`src/rtl/lfsr_pkg.sv`:
```
// rtl/lfsr_pkg.sv - shared constants, state type and tap table for the LFSR encoder/decrypter pair
//
// Contents:
//    ENC_BASE, MSG_LEN, PREL_MIN, PREL_MAX - default geometry of the encrypted message
//    PREAMBLE_CHAR                         - ASCII '_' used as preamble filler
//    TAP_TABLE                             - the six legal 6-bit tap patterns
//    enc_state_e                           - encoder state type
//    tap_lookup()                          - tap table index with out-of-range fallback to entry 0
package lfsr_pkg;

   localparam int unsigned ENC_BASE = 64;
   localparam int unsigned MSG_LEN  = 64;
   localparam int unsigned PREL_MIN = 7;
   localparam int unsigned PREL_MAX = 15;

   localparam logic [7:0] PREAMBLE_CHAR = 8'h5F;

   localparam logic [5:0] TAP_TABLE [0:5] = '{6'h21, 6'h2D, 6'h30, 6'h33, 6'h36, 6'h39};

   typedef enum logic [1:0] {
      ST_IDLE = 2'd0,
      ST_PRE  = 2'd1,
      ST_MSG  = 2'd2,
      ST_FIN  = 2'd3
   } enc_state_e;

   function automatic logic [5:0] tap_lookup(input logic [2:0] sel);
      case (sel)
         3'd1:    return TAP_TABLE[1];
         3'd2:    return TAP_TABLE[2];
         3'd3:    return TAP_TABLE[3];
         3'd4:    return TAP_TABLE[4];
         3'd5:    return TAP_TABLE[5];
         default: return TAP_TABLE[0];
      endcase
   endfunction

endpackage

```
`src/rtl/lfsr6_step.sv`:
```
// rtl/lfsr6_step.sv - one step of a 6-bit Fibonacci LFSR
//
// Ports:
//    state_i [5:0] - current LFSR state
//    taps_i  [5:0] - feedback tap mask
//    next_o  [5:0] - state after one shift; new bit enters at the LSB
module lfsr6_step (
   input  logic [5:0] state_i,
   input  logic [5:0] taps_i,
   output logic [5:0] next_o
);

   assign next_o = {state_i[4:0], ^(state_i & taps_i)};

endmodule

```
`src/rtl/lfsr_encoder.sv`:
```
// rtl/lfsr_encoder.sv - writes preamble plus LFSR-scrambled plaintext into data memory
//
// Ports:
//    clk       - system clock, rising edge
//    init_n    - asynchronous active-low reset
//    start     - single-cycle request, honoured only in IDLE or FIN
//    prel      - requested preamble length, saturated to [PREL_MIN, PREL_MAX]
//    tap_sel   - tap table index, values above 5 select entry 0
//    seed      - initial LFSR state, zero is replaced by 6'h01
//    mem_raddr - plaintext read address (data returns one cycle later)
//    mem_rdata - plaintext read data
//    mem_waddr - encrypted byte write address
//    mem_wdata - encrypted byte
//    mem_we    - write enable, one byte per cycle for 64 cycles
//    busy      - high while writing (PRE, MSG)
//    done      - high in FIN
//    cfg_err   - tap_sel or seed was substituted on the last start
module lfsr_encoder #(
   parameter int unsigned ENC_BASE = lfsr_pkg::ENC_BASE,
   parameter int unsigned MSG_LEN  = lfsr_pkg::MSG_LEN,
   parameter int unsigned PREL_MIN = lfsr_pkg::PREL_MIN,
   parameter int unsigned PREL_MAX = lfsr_pkg::PREL_MAX
) (
   input  logic       clk,
   input  logic       init_n,
   input  logic       start,
   input  logic [7:0] prel,
   input  logic [2:0] tap_sel,
   input  logic [5:0] seed,
   output logic [7:0] mem_raddr,
   input  logic [7:0] mem_rdata,
   output logic [7:0] mem_waddr,
   output logic [7:0] mem_wdata,
   output logic       mem_we,
   output logic       busy,
   output logic       done,
   output logic       cfg_err
);

   import lfsr_pkg::*;

   localparam logic [7:0] BASE8    = 8'(ENC_BASE);
   localparam logic [7:0] LAST_IDX = 8'(MSG_LEN - 1);
   localparam logic [7:0] PL_MIN8  = 8'(PREL_MIN);
   localparam logic [7:0] PL_MAX8  = 8'(PREL_MAX);

   enc_state_e state_q, state_d;
   logic [7:0] cnt_q, cnt_d;       // byte index 0..MSG_LEN-1 across preamble and message
   logic [7:0] pl_q, pl_d;
   logic [5:0] taps_q, taps_d;
   logic [5:0] lfsr_q, lfsr_d;
   logic       cfg_err_q, cfg_err_d;
   logic [5:0] lfsr_next;

   logic       seed_fix;
   logic       tap_fix;
   logic [7:0] prel_sat;

   lfsr6_step u_step (
      .state_i (lfsr_q),
      .taps_i  (taps_q),
      .next_o  (lfsr_next)
   );

   assign seed_fix = (seed == 6'h00);
   assign tap_fix  = (tap_sel > 3'd5);
   assign prel_sat = (prel < PL_MIN8) ? PL_MIN8 :
                     (prel > PL_MAX8) ? PL_MAX8 : prel;

   always_ff @(posedge clk or negedge init_n) begin
      if (!init_n) begin
         state_q   <= ST_IDLE;
         cnt_q     <= 8'h00;
         pl_q      <= 8'h00;
         taps_q    <= 6'h00;
         lfsr_q    <= 6'h00;
         cfg_err_q <= 1'b0;
      end else begin
         state_q   <= state_d;
         cnt_q     <= cnt_d;
         pl_q      <= pl_d;
         taps_q    <= taps_d;
         lfsr_q    <= lfsr_d;
         cfg_err_q <= cfg_err_d;
      end
   end

   // Outputs are decoded from the state register so that the asynchronous
   // reset forces every memory strobe low in the same cycle.
   always_comb begin
      state_d   = state_q;
      cnt_d     = cnt_q;
      pl_d      = pl_q;
      taps_d    = taps_q;
      lfsr_d    = lfsr_q;
      cfg_err_d = cfg_err_q;
      mem_we    = 1'b0;
      mem_waddr = 8'h00;
      mem_wdata = 8'h00;
      mem_raddr = 8'h00;

      case (state_q)
         ST_IDLE, ST_FIN: begin
            if (start) begin
               state_d   = ST_PRE;
               cnt_d     = 8'h00;
               pl_d      = prel_sat;
               taps_d    = tap_lookup(tap_sel);
               lfsr_d    = seed_fix ? 6'h01 : seed;
               cfg_err_d = seed_fix | tap_fix;
            end
         end

         ST_PRE: begin
            mem_we    = 1'b1;
            mem_waddr = BASE8 + cnt_q;
            mem_wdata = PREAMBLE_CHAR ^ {2'b00, lfsr_q};
            lfsr_d    = lfsr_next;
            cnt_d     = cnt_q + 8'd1;
            if (cnt_q == pl_q - 8'd1) begin
               // Launch the read of plaintext byte 0 so it lands on the first MSG cycle.
               mem_raddr = 8'h00;
               state_d   = ST_MSG;
            end
         end

         ST_MSG: begin
            mem_we    = 1'b1;
            mem_waddr = BASE8 + cnt_q;
            mem_wdata = mem_rdata ^ {2'b00, lfsr_q};
            // Prefetch plaintext byte j+1 where j = cnt - pl.
            mem_raddr = cnt_q - pl_q + 8'd1;
            lfsr_d    = lfsr_next;
            cnt_d     = cnt_q + 8'd1;
            if (cnt_q == LAST_IDX) begin
               state_d = ST_FIN;
            end
         end

         default: begin
            state_d = ST_IDLE;
         end
      endcase
   end

   assign busy    = (state_q == ST_PRE) || (state_q == ST_MSG);
   assign done    = (state_q == ST_FIN);
   assign cfg_err = cfg_err_q;

endmodule

```
`config.mk`:
```
export PLATFORM = ihp-sg13g2
export DESIGN_NAME = lfsr_encoder
export DESIGN_NICKNAME = d
export VERILOG_FILES = /design/src/rtl/lfsr_pkg.sv /design/src/rtl/lfsr6_step.sv /design/src/rtl/lfsr_encoder.sv
export SDC_FILE = /design/constraint.sdc
export NUM_CORES = 1
export LEC_CHECK = 0
export BUFFER_PORTS_ARGS = -buffer_cell sg13g2_buf_2
export CORE_MARGIN = 20
export CORE_UTILIZATION = 35
export DETAILED_ROUTE_END_ITERATION = 10
export PLACE_DENSITY_LB_ADDON = 0.05
export SYNTH_ARGS = -nofsm -noshare
export SYNTH_HDL_FRONTEND = slang
export SYNTH_SLANG_ARGS = --single-unit
```
`constraint.sdc`:
```
create_clock -name clk -period 1.8 [get_ports clk]
set_clock_uncertainty 0.1 [all_clocks]
set_input_delay 0.27 -clock clk [delete_from_list [all_inputs] [get_ports clk]]
set_output_delay 0.27 -clock clk [all_outputs]
set_load 0.1 [all_outputs]
```
==> qor.csv <==
stage;metric;value;unit
cts;root buf cell;buf_4;
synthesis;Syn Inst Count;266;
synthesis;YS warnings;1;
sta;final setup violation count;1;
sta;Final Max Slew Viols;0;
finish;area occupied by multi-input gates;2145;µm²
route;DR top layer;Metal4;
flow_run;Max Cap Viol;0;
global_route;first-pass GRT wire length;12.89;mm
worst_setup_path;Crit path required time;1.43;ns
route;Pre-antenna DRT Iters;4;
floorplan;die width;142.5;µm
cts;Clock Tree Buf Depth;2;
cts;CTS tree;built;
placed_design;GP Congestion;0.5204;
cts;clock slew at reported path FFs;0.05;ns
route;Metal4 WL;186;µm
sta;Final min period;1.811;ns
synthesis;syn_nets;294;
power;Power Density;788.0;nW/µm²
synthesis;Most used DFF post-synth;dfrbpq_1;
synthesis;synth top area cells;dfrbpq_1, o21ai_1, xnor2_1;
sta;Max-slew headroom;90.57;%
floorplan;starting density of the core;36.60;%
power;Gate power share;61.6;%
global_route;largest net degree at the start of global routing;9;
global_route;initial antenna violation count;0;
power;Seq pwr share;32.4;%
sta;Period Utilization, post-route;100.6;%
floorplan;Total Die Area;20310;µm²
power;Clock power frac;6.1;%
outcome;status;complete, but fails checks;
sta;Achievable Freq;552.2;MHz
cts;CTS H-tree depth;2;
route;DRC viols;0;
synthesis;sequential area share after synthesis;35.97;%
outcome;failing checks;negative setup slack;
cts;hold-fix buffer count after cts;0;
cts;CTS Buf Count;5;
placed_design;Final HPWL DP;6.578;mm
synthesis;Synth area leader;dfrbpq_1;
sta;setup TNS;-0.01085;ns
route;routed vias/inst;5.645;
placed_design;placed cell area;4511;µm²
worst_setup_path;arrival time at the worst endpoint;1.44;ns
sta;max-fanout violation count;0;
finish;fillers;621;
finish;most frequent cells in the layout;buf_2, buf_1, nand2_1, o21ai_1, nor2_1;
route;via count;2038;
sta;worst setup margin;-0.01085;ns
synthesis;Post-Syn Area per Cell;13.83;µm²
finish;Final nets;390;
worst_setup_path;critical path endpoint category;primary output;
floorplan;die height;142.5;µm
sta;RSZ-0062 raised after global routing;yes;
sta;Fin. Hold Viols;0;
global_route;Total GRT Usage;5.623;%
synthesis;Mapped Area;3678;µm²
cts;clk sinks;27;
power;switching portion of total power;45.50;%
synthesis;Yosys top cell area share;35.97;%
power;Cell Int Power;2.072;mW
finish;P&R area growth vs syn;31.18;%
power;VDD IR max;0.005157;V
cts;Skew-Pair Late Insertion Delay;0.19;ns
route;Metal3 wire length;3.559;mm
worst_hold_path;Hold Crit Class;primary input to flip-flop;
sta;Worst-Margin Slew;0.2366;ns
global_route;gr ovfl total;0;
route;per-cell routed wire length;22.85;µm
placed_design;# port buffers;55;
finish;final instance area;4824;µm²
route;Metal2 WL;4.503;mm
worst_setup_path;CP Class;flip-flop to primary output;
power;switching power;1.730;mW
floorplan;Core Box Area;10050;µm²
finish;fraction of layout cells with a size suffix above 1;23.55;%
worst_setup_path;critical path fanouts, max;5;
synthesis;register bit total from synthesis;27;
worst_setup_path;Worst setup SP type;flip-flop;
worst_setup_path;Worst R2R Setup Slack;0.34;ns
floorplan;number of top-level pins;56;
power;Leak Pwr;356.2;nW
power;Power Total;3.802;mW
floorplan;# Taps;0;
route;antenna-violating nets left;0;
global_route;vias in the first global route;2085;
synthesis;count of different cell masters after synthesis;32;
route;initial DRC count;63;
finish;n_diodes;0;
route;final wirelength;8.249;mm
finish;most common cell after layout, fill and taps aside;buf_2;
finish;storage element area;1334;µm²
floorplan;row cnt;26;
-- final timing paths --
kind	start	to	cells after the start
min in group asynchronous	init_n	state_q[1]$_DFFE_PN0P_	1
max in group asynchronous	init_n	taps_q[3]$_DFFE_PN0P_	2
hold / removal	prel[1]	pl_q[1]$_DFFE_PN0P_	3
setup reg to reg	cnt_q[2]$_DFFE_PN0P_	state_q[0]$_DFFE_PN0P_	9
setup / recovery	cnt_q[2]$_DFFE_PN0P_	mem_raddr[7]	10
hold reg to reg	taps_q[5]$_DFFE_PN0P_	taps_q[5]$_DFFE_PN0P_	1
-- critical path: stages (launching register included) --
cell and delay (ns):
dfrbpq_2 0.20, buf_8 0.08, nand2b_1 0.09, buf_1 0.08
nor2_1 0.06, a221oi_1 0.04, buf_2 0.11, a221oi_1 0.19
or3_1 0.13, and3_2 0.16, buf_16 0.10
-- final cells by class --
cell class              count  area share, %
inverters                  11          1.241
flip-flops and latches     27          27.64
clock buffers               5          1.504
repair buffers            105          25.05
clock inverters             1         0.1128
multi-input cells         212          44.45
-- repair_timing --
| action | in CTS | in global routing |
|---|---|---|
| endpoints found under the setup margin | 4 | 5 |
| setup buffers | 9 | 14 |
| pin swaps | 9 | 13 |
| resized for setup | 11 | 9 |
-- metrics by stage --
stage | instances | util [%] | hold slack, ns | worst slack (ns)
floorplan | 266 | - | 0.1623 | 0.01117
global placement | 332 | 44.89 | 0.1739 | 0.1205
detailed placement | 332 | 44.89 | 0.1756 | 0.08904
CTS | 347 | 46.59 | 0.1513 | -0.003258
global route | 361 | 48.01 | 0.1439 | -0.1309
finish | 361 | 48.01 | 0.1628 | -0.01085
-- flip-flops by register name, summed over array words and instances (netlist names) --
register / flops
cfg_err: 1
state_q: 2
lfsr_q: 6
cnt_q: 8
taps_q: 6
pl_q: 4
-- layer usage --
metal / vias to the layer above / track usage [%]
Metal5: - / 0
Metal4: 0 / 0
Metal3: 33 / 8.852
Metal2: 886 / 14.30
Metal1: 1119 / -
-- cell families after synthesis --
family | synth area share, %
mux | 1.480
flops | 35.97
simple gates | 29.60
xor+xnor | 10.26
buf+inv | 6.759
compound gates | 15.93
-- power groups by stage --
stage | clock network [mW] | logic [mW] | registers [mW]
final | 0.231 | 2.34 | 1.23
after global routing | 0.268 | 2.51 | 1.25
after CTS | 0.241 | 2.31 | 1.23
after detailed placement | 0 | 2.28 | 1.24
after global placement | 0 | 2.27 | 1.23
after floorplan | 0 | 1.59 | 1.22
-- cell usage after synthesis (all sizes together), types with 5 or more instances --
cell type,number
xnor2,16
xor2,10
dfrbpq,27
and3,5
nor2,28
a21oi,22
o21ai,30
inv,11
nor4,5
nand2b,6
buf,16
nor2b,14
nand2,31
nor3,11
No activity file was read; power rests on OpenSTA's default activity.
